### src/rtl/gen_tile_coord_pkg.sv
// Shared tiling arithmetic for the tiled convolution engine: ceiling
// division plus the step/limit/tile-count derivations that the tile
// sequencer, conv_tile and the top level all compute from the layer shape.
package gen_tile_coord_pkg;

  // Integer ceiling division for positive operands.
  function automatic int ceil_div(input int x, input int y);
    return (x + y - 1) / y;
  endfunction

  // Distance between consecutive tile bases along one spatial axis.
  // Adjacent input-side tiles overlap by K-S pixels.
  function automatic int tile_step(input int t, input int k, input int s);
    return t - k + s;
  endfunction

  // Last usable input coordinate along an axis, rounded to the stride grid.
  function automatic int tile_lim(input int d, input int k, input int s);
    return ((d + s - k) / s) * s;
  endfunction

  // Total number of tiles in one layer pass.
  function automatic int tile_count(input int n, input int tn,
                                    input int m, input int tm,
                                    input int r, input int tr,
                                    input int c, input int tc,
                                    input int k, input int s);
    return ceil_div(n, tn) * ceil_div(m, tm) *
           ceil_div(tile_lim(r, k, s), tile_step(tr, k, s)) *
           ceil_div(tile_lim(c, k, s), tile_step(tc, k, s));
  endfunction

  // Values for the default layer shape.
  localparam int DEF_ROW_STEP = tile_step(16, 3, 1);
  localparam int DEF_COL_STEP = tile_step(10, 3, 1);
  localparam int DEF_ROW_LIM  = tile_lim(32, 3, 1);
  localparam int DEF_COL_LIM  = tile_lim(16, 3, 1);
  localparam int DEF_TILE_NUM = tile_count(16, 8, 16, 8, 32, 16, 16, 10, 3, 1);

endpackage

### src/rtl/gen_tile_coord_wrap.sv
// One wrapping coordinate register: adds STEP on inc, returns to zero and
// raises carry when the sum would reach LIMIT. The sum is one bit wider
// than the register so large steps cannot alias past the limit.
module wrap_step_cnt
  import gen_tile_coord_pkg::*;
#(
  parameter int CW    = 16,
  parameter int STEP  = 1,
  parameter int LIMIT = 2
) (
  input  logic          clk,
  input  logic          rst,
  input  logic          inc,
  input  logic          clean,
  output logic [CW-1:0] value,
  output logic          carry
);

  localparam int        SW      = CW + 1;
  localparam logic [CW:0] STEP_W  = SW'(STEP);
  localparam logic [CW:0] LIMIT_W = SW'(LIMIT);

  logic [CW-1:0] value_reg;
  logic [CW-1:0] value_next;
  logic [CW:0]   sum;

  assign sum   = {1'b0, value_reg} + STEP_W;
  assign carry = inc && (sum >= LIMIT_W);
  assign value = value_reg;

  // Next value: clear wins, otherwise step with wrap on carry.
  always_comb begin
    value_next = value_reg;
    if (clean) begin
      value_next = '0;
    end else if (inc) begin
      value_next = carry ? '0 : sum[CW-1:0];
    end
  end

  // Coordinate register with asynchronous active-low reset.
  always_ff @(posedge clk or negedge rst) begin
    if (!rst) begin
      value_reg <= '0;
    end else begin
      value_reg <= value_next;
    end
  end

endmodule

### src/rtl/gen_tile_coord.sv
// Tile sequencer: walks tile bases in the order m (innermost), n, col, row,
// counts finished tiles and pulses conv_done once the layer is complete.
module gen_tile_coord
  import gen_tile_coord_pkg::*;
#(
  parameter int CW = 16,
  parameter int N  = 16,
  parameter int M  = 16,
  parameter int R  = 32,
  parameter int C  = 16,
  parameter int K  = 3,
  parameter int S  = 1,
  parameter int Tn = 8,
  parameter int Tm = 8,
  parameter int Tr = 16,
  parameter int Tc = 10
) (
  input  logic          clk,
  input  logic          rst,
  input  logic          conv_tile_done,
  input  logic          clean,
  output logic [CW-1:0] tile_base_n,
  output logic [CW-1:0] tile_base_m,
  output logic [CW-1:0] tile_base_row,
  output logic [CW-1:0] tile_base_col,
  output logic [CW-1:0] tile_idx,
  output logic          last_tile,
  output logic          conv_done
);

  localparam int ROW_STEP = tile_step(Tr, K, S);
  localparam int COL_STEP = tile_step(Tc, K, S);
  localparam int ROW_LIM  = tile_lim(R, K, S);
  localparam int COL_LIM  = tile_lim(C, K, S);
  localparam int TILE_NUM = tile_count(N, Tn, M, Tm, R, Tr, C, Tc, K, S);

  // Axis order in the chain: 0=m, 1=n, 2=col, 3=row.
  logic [3:0]    inc_vec;
  logic [3:0]    carry_vec;
  logic [CW-1:0] base_vec [4];
  logic          tile_carry;
  logic          layer_end;
  logic          coord_clr;
  logic          conv_done_reg;

  assign inc_vec = {carry_vec[2:0], conv_tile_done};

  // The layer ends when either the tile count or the outermost axis wraps;
  // with a consistent shape both happen on the same pulse.
  assign layer_end = !clean && (tile_carry || carry_vec[3]);
  assign coord_clr = clean || layer_end;

  generate
    for (genvar gi = 0; gi < 4; gi++) begin : g_axis
      localparam int STEP_G  = (gi == 0) ? Tm : (gi == 1) ? Tn :
                               (gi == 2) ? COL_STEP : ROW_STEP;
      localparam int LIMIT_G = (gi == 0) ? M : (gi == 1) ? N :
                               (gi == 2) ? COL_LIM : ROW_LIM;
      wrap_step_cnt #(
        .CW   (CW),
        .STEP (STEP_G),
        .LIMIT(LIMIT_G)
      ) u_axis (
        .clk  (clk),
        .rst  (rst),
        .inc  (inc_vec[gi]),
        .clean(coord_clr),
        .value(base_vec[gi]),
        .carry(carry_vec[gi])
      );
    end
  endgenerate

  wrap_step_cnt #(
    .CW   (CW),
    .STEP (1),
    .LIMIT(TILE_NUM)
  ) u_tile_cnt (
    .clk  (clk),
    .rst  (rst),
    .inc  (conv_tile_done),
    .clean(coord_clr),
    .value(tile_idx),
    .carry(tile_carry)
  );

  // One-cycle completion pulse registered from the final tile's done.
  always_ff @(posedge clk or negedge rst) begin
    if (!rst) begin
      conv_done_reg <= 1'b0;
    end else begin
      conv_done_reg <= layer_end;
    end
  end

  assign tile_base_m   = base_vec[0];
  assign tile_base_n   = base_vec[1];
  assign tile_base_col = base_vec[2];
  assign tile_base_row = base_vec[3];
  assign last_tile     = (tile_idx == CW'(TILE_NUM - 1));
  assign conv_done     = conv_done_reg;

endmodule

### config.mk
export PLATFORM = asap7
export DESIGN_NAME = gen_tile_coord
export DESIGN_NICKNAME = d
export VERILOG_FILES = /design/src/rtl/gen_tile_coord_pkg.sv /design/src/rtl/gen_tile_coord_wrap.sv /design/src/rtl/gen_tile_coord.sv
export SDC_FILE = /design/constraint.sdc
export NUM_CORES = 1
export LEC_CHECK = 0
export BUFFER_PORTS_ARGS = -buffer_cell BUFx2_ASAP7_75t_R
export CAP_MARGIN = 25
export CORE_MARGIN = 1.5
export CORE_UTILIZATION = 60
export CORNER = BC
export CTS_BUF_LIST = BUFx4_ASAP7_75t_R BUFx8_ASAP7_75t_R BUFx16f_ASAP7_75t_R
export DETAILED_ROUTE_END_ITERATION = 6
export PLACE_DENSITY = 0.84
export SLEW_MARGIN = 20
export SYNTH_ARGS = -nofsm -noshare
export SYNTH_HDL_FRONTEND = slang
export SYNTH_HIERARCHICAL = 1
export SYNTH_MINIMUM_KEEP_SIZE = 0
export SYNTH_SLANG_ARGS = --single-unit
### constraint.sdc
# times in ps, capacitances in fF
create_clock -name clk -period 770 [get_ports clk]
set_input_delay 77 -clock clk [delete_from_list [all_inputs] [get_ports clk]]
set_output_delay 77 -clock clk [all_outputs]
set_load 0.5 [all_outputs]
==> impl_metrics.yaml, run 1 <==
yosys:
  synth_cell_type_count: 37
  ys_ff_latch: 71
  yosysTopAreaCell: "DFFASRHQNx1"
  syn_inst: 393
  yosys_most_used_dff: "DFFASRHQNx1"
  avgSynthCellArea_um2: 0.1381
  synthTopCellsByArea: "DFFASRHQNx1 50%, NOR2x1 9.2%, INVx1 7.1%, AND2x2 3.1%, OA211x2 2.6%"
  ys_async_sr_fraction: 1.000
  yosysTopAreaCellShare: 0.4960
  ys_warn_count: 37
  synth-seq-area-share: 0.4960
  netlist_area_um2: 54.27
sta:
  setup-violations-final: 0
  whs_ps: 32.50
  tns_ps: 0
  hold_viol: 0
  rsz0062_at_grt: "no"
  period_minus_slack_ps: 441.0
  fmax_mhz: 2267
  tightest_slew_ps: 98.15
  slew_headroom: 0.6933
  skew_ps: 3.557
  slew_violations: 0
  min_period_over_period: 0.5728
critical_path:
  cp_max_fo: 14
  r2r-end: "g_axis[2].u_axis/value[15]"
  crit_path_end_kind: "flip-flop"
  cp.required_ps: 800
  ff2ff_path_depth: 14
  r2r_setup_slack_ps: 329
  start_kind: "flip-flop"
  r2r_start: "g_axis[0].u_axis/value[7]"
  crit_type: "reg2reg"
  arrival_ps: 471
job:
  cap_violations: 0
detailed_routing:
  drtAntennaViolNets: 0
  firstDrtPassIters: 2
  via_per_inst: 6.340
  wl_m3_um: 522
  avgRoutedWirePerCell_um: 1.711
  m2Wirelength_um: 344
  remaining_drc_errors: 0
  finalWirelength_um: 1032
  drt-initial-drc-count: 100
  vias: 3823
  routed-wl-m4_um: 125
floorplan:
  initial_core_util: 0.6255
  row_count: 34
  chipHeight_um: 12.51
  ios: 86
  core_um2: 86.75
  die_area_um2: 156.5
  die_x_um: 12.51
grt:
  grt_max_degree: 72
  grt.total_usage: 0.08160
  grt_overflow: 0
  grt_pass1_wl_um: 1642
  grt_pass1_vias: 3581
clocking:
  cts_num_sinks: 71
  root_buffer: "BUFx4"
  clkTransAtPathRegs_ps: 18
  cts_tree: "built"
  cts_setup_buffers: 0
  cts_buffers: 9
  hold_buffers: 0
  htreeDepth: 3
  cts-resized-gates: 0
  max-clock-path-buffers: 2
  clk_latency_ps: 46
final_layout:
  largest_register_ffs: 54
  fin_area_um2: 65.22
  fin_util: 0.7518
  syn2layout_area_growth_pct: 20.18
  n_fill_cell: 474
  final_layout_size_suffix_gt1_frac: 0.2972
  nets: 534
  antenna_cells: 0
  final_cells: 603
placed_design:
  dp_cells: 585
  hpwl_um: 789
  numPortBuffers: 75
  gp_congestion: 0.5438
  dpl-instance-area_um2: 62.99
status:
  status: "completed"
hold_path:
  hp-class: "in2async"
power:
  p_leak_uw: 0.03030
  powerDensity_nw_per_um2: 3032
  ir_worst_vdd_v: 0.001211
## through the flow
step / power (uW) / setup slack [ps]
after floorplan: 103.7 / 392.9
after global placement: 108.0 / 352.4
after detailed placement: 108.4 / 344.0
after CTS: 196.9 / 336.1
after global routing: 204.0 / 318.6
final: 197.7 / 329.0
## critical path, cell delays in order, from the launching register on
cell         delay [ps]
DFFASRHQNx1          52
OR5x1                35
OR5x1                34
AND4x2               18
NOR2x1               17
INVx1                11
AOI21x1              30
AND2x2               23
INVx1                17
NOR2x1               13
OR3x1                51
NOR2x1               48
OR4x1                40
XNOR2x1              18
AOI211x1             12
## per-layer routing
layer / up-vias / GRT usage / part of all wire
M1: 1421 / - / -
M3: 250 / 0.1663 / 0.51
M6: 0 / 0 / 0
M4: 57 / 0.02877 / 0.12
M2: 2095 / 0.1780 / 0.33
M7: - / 0 / 0
M5: 0 / 0.02613 / 0.037
## power by group
group	leakage (uW)	internal (uW)	total [uW]	switching, uW
Combinational	0.0220	10.6	27.0	16.4
Clock	0.00119	40.2	89.8	49.6
Sequential	0.00710	78.3	80.9	2.55
Total	0.0303	129	198	68.6
## synthesized netlist by cell type (all sizes together) (8+ instances only)
master     instances
DFFASRHQN         71
AND2              19
OA211             12
AND3              12
OR3               10
OA21              11
XNOR2              8
AND4              12
NOR2              57
OR5               11
BUF               22
INV               88
OR4               14
## layout make-up
| class | instances | area (um^2) | area share |
|---|---|---|---|
| Clock buffer | 11 | 1.196 | 0.01833 |
| Tap cell | 68 | 1.983 | 0.03040 |
| Clock inverter | 5 | 0.3937 | 0.006036 |
| Tie cell | 81 | 3.543 | 0.05433 |
| Multi-Input combinational cell | 202 | 21.23 | 0.3255 |
| Timing Repair Buffer | 77 | 6.109 | 0.09367 |
| Inverter | 88 | 3.849 | 0.05902 |
| Sequential cell | 71 | 26.91 | 0.4127 |
## worst max-delay path by stage
stage	start	to	slack (ps)
CTS	g_axis[0].u_axis/value[7]	g_axis[2].u_axis/value[15]	336
detailed placement	g_axis[0].u_axis/value[7]	g_axis[2].u_axis/value[15]	344
global route	g_axis[0].u_axis/value[7]	g_axis[2].u_axis/value[15]	319
floorplan	g_axis[0].u_axis/value[7]	g_axis[3].u_axis/value[2]	393
global placement	conv_tile_done	g_axis[3].u_axis/value[2]	352
finish	g_axis[0].u_axis/value[7]	g_axis[2].u_axis/value[15]	329
## cell usage in the layout, fill, tap and decap left out, types with 3 or more instances in the layout
master	synthesis	routed
DFFASRHQNx1	71	71
AND3x1	11	11
OA211x2	12	12
BUFx4	0	10
INVx4	0	3
XNOR2x2	5	5
OR3x1	9	9
AND4x2	3	3
AND2x2	19	19
AND4x1	9	9
INVx1	88	88
XOR2x2	3	3
TIELOx1	4	10
AOI21x1	6	6
BUFx2	16	75
TIEHIx1	6	71
NOR2x1	57	57
OR2x2	6	6
OR5x1	11	11
OA21x2	11	11
NAND2x1	6	6
OR4x1	12	12
XNOR2x1	3	3
NOR3x1	5	5
## logic make-up after synthesis
kind of cell / count (synthesis) / share of synthesized area
AO/OA/AOI/OAI: 37 / 0.08329
XOR/XNOR: 11 / 0.03332
buffers and inverters: 110 / 0.1048
flip-flops: 71 / 0.4960
other: 10 / 0.008060
AND/OR/NAND/NOR: 154 / 0.2746
Note: power is estimated with default switching activity, not from simulation.
==> run 2: changes to the inputs <==
--- a/config.mk
+++ b/config.mk
@@ -5,14 +5,15 @@
 export SDC_FILE = /design/constraint.sdc
 export NUM_CORES = 1
 export LEC_CHECK = 0
+export ABC_AREA = 1
 export BUFFER_PORTS_ARGS = -buffer_cell BUFx2_ASAP7_75t_R
 export CAP_MARGIN = 25
 export CORE_MARGIN = 1.5
-export CORE_UTILIZATION = 60
+export CORE_UTILIZATION = 53
 export CORNER = BC
 export CTS_BUF_LIST = BUFx4_ASAP7_75t_R BUFx8_ASAP7_75t_R BUFx16f_ASAP7_75t_R
 export DETAILED_ROUTE_END_ITERATION = 6
-export PLACE_DENSITY = 0.84
+export PLACE_DENSITY = 0.76
 export SLEW_MARGIN = 20
 export SYNTH_ARGS = -nofsm -noshare
 export SYNTH_HDL_FRONTEND = slang
==> constraint.sdc (replaced) <==
# times in ps, capacitances in fF
create_clock -name clk -period 375 [get_ports clk]
set_input_delay 37.5 -clock clk [delete_from_list [all_inputs] [get_ports clk]]
set_output_delay 37.5 -clock clk [all_outputs]
set_load 0.5 [all_outputs]
==> run 2 against run 1 <==
Critical endpoint is now g_axis[3].u_axis/value[2]. Die area increased by 37%. Critical path depth increased by 7. Combinational power increased to 2.7 times the previous value. Highest routed layer unchanged. Setup slack got worse by 310 ps.
==> impl_metrics.yaml, run 2 <==
status:
  status: "completed"
grt:
  grt_pass1_wl_um: 2153
  grt_pass1_vias: 4557
  grt_overflow: 0
  grt_max_degree: 72
  grt.total_usage: 0.07713
power:
  ir_worst_vdd_v: 0.002702
  power.switching_uw: 146.6
  p_leak_uw: 0.04563
  power_frac_comb: 0.171
  seqPwrFrac: 0.391
  powerDensity_nw_per_um2: 5036
  swShare: 0.3405
  pwr-share-clk: 0.438
  power.internal_uw: 283.9
detailed_routing:
  finalWirelength_um: 1303
  remaining_drc_errors: 0
  vias: 4763
  via_per_inst: 5.999
  firstDrtPassIters: 3
  routed-wl-m4_um: 94
  drtAntennaViolNets: 0
  wl_m3_um: 673
  m2Wirelength_um: 489
  drt-initial-drc-count: 76
  avgRoutedWirePerCell_um: 1.641
placed_design:
  gp_congestion: 0.5519
  hpwl_um: 1059
  dpl-instance-area_um2: 82.87
  numPortBuffers: 75
  place_ws_ps: 14.12
sta:
  hold_viol: 0
  skew_ps: 3.208
  period_minus_slack_ps: 360.9
  min_period_over_period: 0.9623
  setup-violations-final: 0
  whs_ps: 2.599
  fmax_mhz: 2771
  setup_slack_ps: 14.13
  slew_violations: 0
  rsz0062_at_grt: "no"
  tightest_slew_ps: 71.82
  slew_headroom: 0.7755
floorplan:
  die_x_um: 14.63
  ios: 86
  row_count: 42
  core_um2: 131.7
  chipHeight_um: 14.63
  die_area_um2: 213.9
  initial_core_util: 0.5442
yosys:
  ys_ff_latch: 71
  yosysTopAreaCellShare: 0.3757
  ys_async_sr_fraction: 1.000
  synth_cell_type_count: 31
  synthTopCellsByArea: "DFFASRHQNx1 38%, NOR2x1 9.0%, NAND2x1 7.4%, INVx1 5.1%, AND2x2 5.0%"
  avgSynthCellArea_um2: 0.1300
  yosys_most_used_dff: "DFFASRHQNx1"
  ys_warn_count: 37
  yosysMostFrequentCell: "INVx1"
  netlist_area_um2: 71.65
  ys_top_cells_by_count: "84 x INVx1, 74 x NOR2x1, 71 x DFFASRHQNx1, 61 x NAND2x1, 41 x AND2x2"
  syn_inst: 551
  yosysTopAreaCell: "DFFASRHQNx1"
  synth-seq-area-share: 0.3757
final_layout:
  final_common_cell: "INVx1"
  final_layout_size_suffix_gt1_frac: 0.3211
  layout_common_cells: "81 x INVx1, 76 x BUFx2, 71 x NOR2x1, 71 x DFFASRHQNx1, 71 x TIEHIx1"
  fin_area_um2: 85.50
  antenna_cells: 0
  syn2layout_area_growth_pct: 19.33
  nets: 710
  largest_register_ffs: 54
critical_path:
  arrival_ps: 394
  crit_path_end_kind: "flip-flop"
  cp.required_ps: 408
  cp_max_fo: 10
  r2r_setup_slack_ps: 14
  crit_type: "reg2reg"
  start_kind: "flip-flop"
clocking:
  clk_latency_ps: 47
  root_buffer: "BUFx4"
  max-clock-path-buffers: 2
  clkTransAtPathRegs_ps: 16
  htreeDepth: 3
  cts_num_sinks: 71
  cts_buffers: 9
  cts_tree: "built"
job:
  cap_violations: 0
hold_path:
  hp-class: "in2async"
[run 2: cell types whose count changed after synthesis, sizes merged, moves of 15 or more]
cell / before / now
AOI21: 6 / 21
OAI21: 2 / 30
AND2: 19 / 41
NOR2: 57 / 89
AND3: 12 / 38
XOR2: 3 / 21
NAND2: 6 / 76
[run 2: worst max-delay path, cell delays in order (launching register included)]
cell and delay (ps):
DFFASRHQNx1 62, INVx3 11, NAND2x1 12, NOR2x1 14, NAND2x1 16, OAI21x1 10, INVx1 8, NAND2x1 8
NOR2x1 10, AOI21x1 11, INVx2 10, AOI21x1 10, INVx2 8, AOI21x1 10, OAI21x1 12, INVx1 11
OR3x4 46, NOR2x2 19, INVx2 9, NAND2x1 12, AO21x1 15, AND3x1 18
[run 2: per-stage QoR]
| stage | power (uW) | util | cells | TNS, ps |
|---|---|---|---|---|
| 2_1_floorplan | 230.4 | - | 622 | -311.2 |
| 3_3_place_gp | 243.0 | 0.6295 | 772 | 0 |
| 3_5_place_dp | 243.6 | 0.6295 | 772 | 0 |
| 4_1_cts | 429.9 | 0.6413 | 787 | 0 |
| 5_1_grt | 447.0 | 0.6494 | 794 | 0 |
| 6_report | 430.6 | 0.6494 | 794 | 0 |
[run 2: routing by layer]
| metal | global-route usage | part of all wire | vias to the layer above |
|---|---|---|---|
| M3 | 0.1601 | 0.52 | 193 |
| M2 | 0.1668 | 0.38 | 2635 |
| M6 | 0 | 0 | 0 |
| M1 | - | - | 1874 |
| M4 | 0.02687 | 0.072 | 61 |
| M5 | 0.02249 | 0.035 | 0 |
| M7 | 0 | 0 | - |
[run 2: cell type report]
cell class                      count  area [um^2]
Fill cell                         755        46.16
Tie cell                           81        3.543
Sequential cell                    71        26.91
Clock inverter                      1      0.05832
Tap cell                           84        2.449
Timing Repair Buffer               94        7.582
Clock buffer                       14        1.502
Multi-Input combinational cell    351        38.87
Inverter                           98        4.578
[run 2: power groups by stage]
stage	combinational, uW	sequential, uW	clock (uW)
finish	73.6	169	188
global route	78.0	169	200
CTS	70.5	169	191
detailed placement	70.5	173	0
global placement	70.0	173	0
floorplan	57.4	173	0
[run 2: kinds of logic (layout without fill, tap and decap cells)]
logic type | Yosys count | after routing | synth area share
simple gates | 271 | 271 | 0.3858
buf+inv | 119 | 207 | 0.08689
xor+xnor | 23 | 23 | 0.05210
compound gates | 57 | 57 | 0.09341
other cells | 10 | 81 | 0.006105
flops | 71 | 71 | 0.3757
[run 2: final timing paths]
| check | from | endpoint | depth (start not counted) |
|---|---|---|---|
| min in group clk | clean | conv_done | 3 |
| hold / removal | rst | g_axis[3].u_axis/value[11] | 2 |
| hold reg to reg | g_axis[1].u_axis/value[15] | g_axis[1].u_axis/value[15] | 2 |
| setup reg to reg | g_axis[0].u_axis/value[5] | g_axis[3].u_axis/value[2] | 21 |
| setup / recovery | g_axis[0].u_axis/value[5] | g_axis[3].u_axis/value[2] | 21 |
| max in group asynchronous | rst | g_axis[0].u_axis/value[8] | 3 |
[run 2: repair_timing]
item                                    CTS  global route
hold endpoints to repair                  0             8
endpoints found under the setup margin    0             1
setup buffers                             0             4
hold buffers                              0             1
gates resized for setup                   0             0
==> run 3: changes to the inputs <==
--- a/config.mk
+++ b/config.mk
@@ -5,15 +5,14 @@
 export SDC_FILE = /design/constraint.sdc
 export NUM_CORES = 1
 export LEC_CHECK = 0
-export ABC_AREA = 1
 export BUFFER_PORTS_ARGS = -buffer_cell BUFx2_ASAP7_75t_R
 export CAP_MARGIN = 25
 export CORE_MARGIN = 1.5
-export CORE_UTILIZATION = 53
+export CORE_UTILIZATION = 50
 export CORNER = BC
 export CTS_BUF_LIST = BUFx4_ASAP7_75t_R BUFx8_ASAP7_75t_R BUFx16f_ASAP7_75t_R
 export DETAILED_ROUTE_END_ITERATION = 6
-export PLACE_DENSITY = 0.76
+export PLACE_DENSITY = 0.75
 export SLEW_MARGIN = 20
 export SYNTH_ARGS = -nofsm -noshare
 export SYNTH_HDL_FRONTEND = slang
==> run 3 against run 2 <==
Power is 6.4% lower. Via count is 21% lower. Setup slack better by 9.4 ps. Combinational power is 23% lower. Die area is 16% lower. Fmax is 2.7% higher. First-iteration DRC count is 11% higher. Clock power is 4% lower. Largest power group unchanged.
==> impl_metrics.yaml, run 3 (synthesized netlist as in run 1, its figures left out) <==
grt:
  grtUsagem4: 0.02856
  grt.m3_usage: 0.1382
  grt_pass1_vias: 3532
  grt.total_usage: 0.07156
  busiest_layer: "M2"
  grt_pass1_wl_um: 1679
  grt_overflow: 0
  grt_use_m2: 0.1630
  grt_max_degree: 72
detailed_routing:
  firstDrtPassIters: 4
  vias: 3754
  routed-wl-m4_um: 107
  via_per_inst: 6.114
  drt-initial-drc-count: 84
  remaining_drc_errors: 0
  avgRoutedWirePerCell_um: 1.689
  wl_m3_um: 502
  drtAntennaViolNets: 0
  m2Wirelength_um: 392
  finalWirelength_um: 1037
placed_design:
  dp_cells: 598
  numPortBuffers: 75
  hpwl_um: 800.1
  gp_congestion: 0.5156
critical_path:
  crit_family: "simple AND/OR/NAND/NOR gates"
  worstPathCellList: "OR5x1, OR5x1, AND4x2, NOR2x1, INVx1, AOI21x1, AND2x2, INVx1, NOR2x1, OR3x2, BUFx3, NOR2x1, OR4x1, XNOR2x1, AOI211x1"
  path_buf_inv: 3
  cp.required_ps: 407
  r2r_start: "g_axis[0].u_axis/value[6]"
  r2r-end: "g_axis[2].u_axis/value[15]"
  crit_type: "reg2reg"
  arrival_ps: 383
  crit_path_end_kind: "flip-flop"
  cp_max_fo: 11
  r2r_setup_slack_ps: 24
  ff2ff_path_depth: 15
  cp_common_cell: "NOR2x1"
  start_kind: "flip-flop"
  slowest_delay_ps: 52
  cpMaxStageDelayCell: "DFFASRHQNx1"
final_layout:
  n_fill_cell: 636
  nets: 540
  fin_util: 0.6188
  final_layout_size_suffix_gt1_frac: 0.3030
  layout_common_cells: "88 x INVx1, 76 x BUFx2, 71 x DFFASRHQNx1, 71 x TIEHIx1, 57 x NOR2x1"
  antenna_cells: 0
  final_cells: 614
  largest_register_ffs: 54
  syn2layout_area_growth_pct: 21.31
  final_common_cell: "INVx1"
clocking:
  htreeDepth: 3
  cts_setup_buffers: 0
  clkTransAtPathRegs_ps: 15
  cts_buffers: 9
  max-clock-path-buffers: 2
  cts_num_sinks: 71
  root_buffer: "BUFx4"
  cts_tree: "built"
  clk_latency_ps: 46
power:
  ir_worst_vdd_v: 0.002381
  powerDensity_nw_per_um2: 6123
  p_leak_uw: 0.03076
hold_path:
  worstHoldStart: "clean"
  hp-class: "in2reg"
  min_to: "conv_done"
  hold_depth: 3
floorplan:
  die_area_um2: 180.0
  chipHeight_um: 13.42
  initial_core_util: 0.5101
  ios: 86
  core_um2: 106.4
  die_x_um: 13.42
  row_count: 38
sta:
  slew_violations: 0
  skew_ps: 2.759
  slew_headroom: 0.7921
  whs_ps: 6.179
  tightest_slew_ps: 66.52
  min_period_over_period: 0.9373
  rsz0062_at_grt: "no"
  tns_ps: 0
  period_minus_slack_ps: 351.5
  setup-violations-final: 0
  hold_viol: 0
  fmax_mhz: 2845
status:
  status: "completed"
job:
  cap_violations: 0
run 3: cell count changes in the layout (fill, tap and decap cells not counted), moves of 14 or more:
cell	delta
AND3x1	-27
AOI21x1	-15
INVx2	-15
NAND2x1	-55
NAND2x2	-15
NOR2x1	-14
NOR2x2	-18
OAI21x1	-28
XOR2x2	-15
run 3: tightest hold or removal path: cells and delay by family:
kind,cells,cell delay (ps)
buffers and inverters,2,16
AOI/OAI and AO/OA,1,11
run 3: repair_timing:
item,in CTS,in global routing
endpoints found under the hold margin,0,15
resized for setup,0,0
hold buffers,0,1
endpoints found under the setup margin,0,0
run 3: per-layer routing:
layer | up-vias | share of wire
M1 | 1429 | -
M2 | 2031 | 0.38
M3 | 238 | 0.48
M4 | 56 | 0.10
M5 | 0 | 0.034
M6 | 0 | 0
M7 | - | 0
run 3: power breakdown:
part / total [uW] / switching [uW] / internal (uW)
combinational: 56.4 / 33.6 / 22.8
sequential: 166 / 5.23 / 161
clock: 180 / 91.6 / 88.7
total: 403 / 130 / 273
run 3: through the flow:
step,area [um^2],worst slack (ps),total power [uW]
after floorplan,57.39,12.12,212.9
after global placement,63.67,34.68,223.2
after detailed placement,63.67,27.77,223.7
after CTS,65.11,23.99,401.3
after global routing,65.83,10.76,416.2
final,65.83,23.51,403.0
run 3: layout make-up:
| type | instances | area, um^2 | area share |
|---|---|---|---|
| Clock buffer | 12 | 1.371 | 0.02082 |
| Clock inverter | 1 | 0.07290 | 0.001107 |
| Inverter | 88 | 3.849 | 0.05847 |
| Multi-Input combinational cell | 202 | 21.24 | 0.3227 |
| Sequential cell | 71 | 26.91 | 0.4089 |
| Tap cell | 76 | 2.216 | 0.03367 |
| Tie cell | 81 | 3.543 | 0.05382 |
| Timing Repair Buffer | 83 | 6.619 | 0.1006 |
run 3: worst max-delay path by stage:
stage,from,end,slack [ps],cells past startpoint
2_1_floorplan,g_axis[0].u_axis/value[7],g_axis[3].u_axis/value[2],12,14
3_3_place_gp,g_axis[0].u_axis/value[7],g_axis[3].u_axis/value[2],35,14
3_5_place_dp,g_axis[0].u_axis/value[7],g_axis[2].u_axis/value[15],28,15
4_1_cts,g_axis[0].u_axis/value[7],g_axis[2].u_axis/value[15],24,15
5_1_grt,g_axis[0].u_axis/value[6],g_axis[2].u_axis/value[15],11,15
6_report,g_axis[0].u_axis/value[6],g_axis[2].u_axis/value[15],24,15
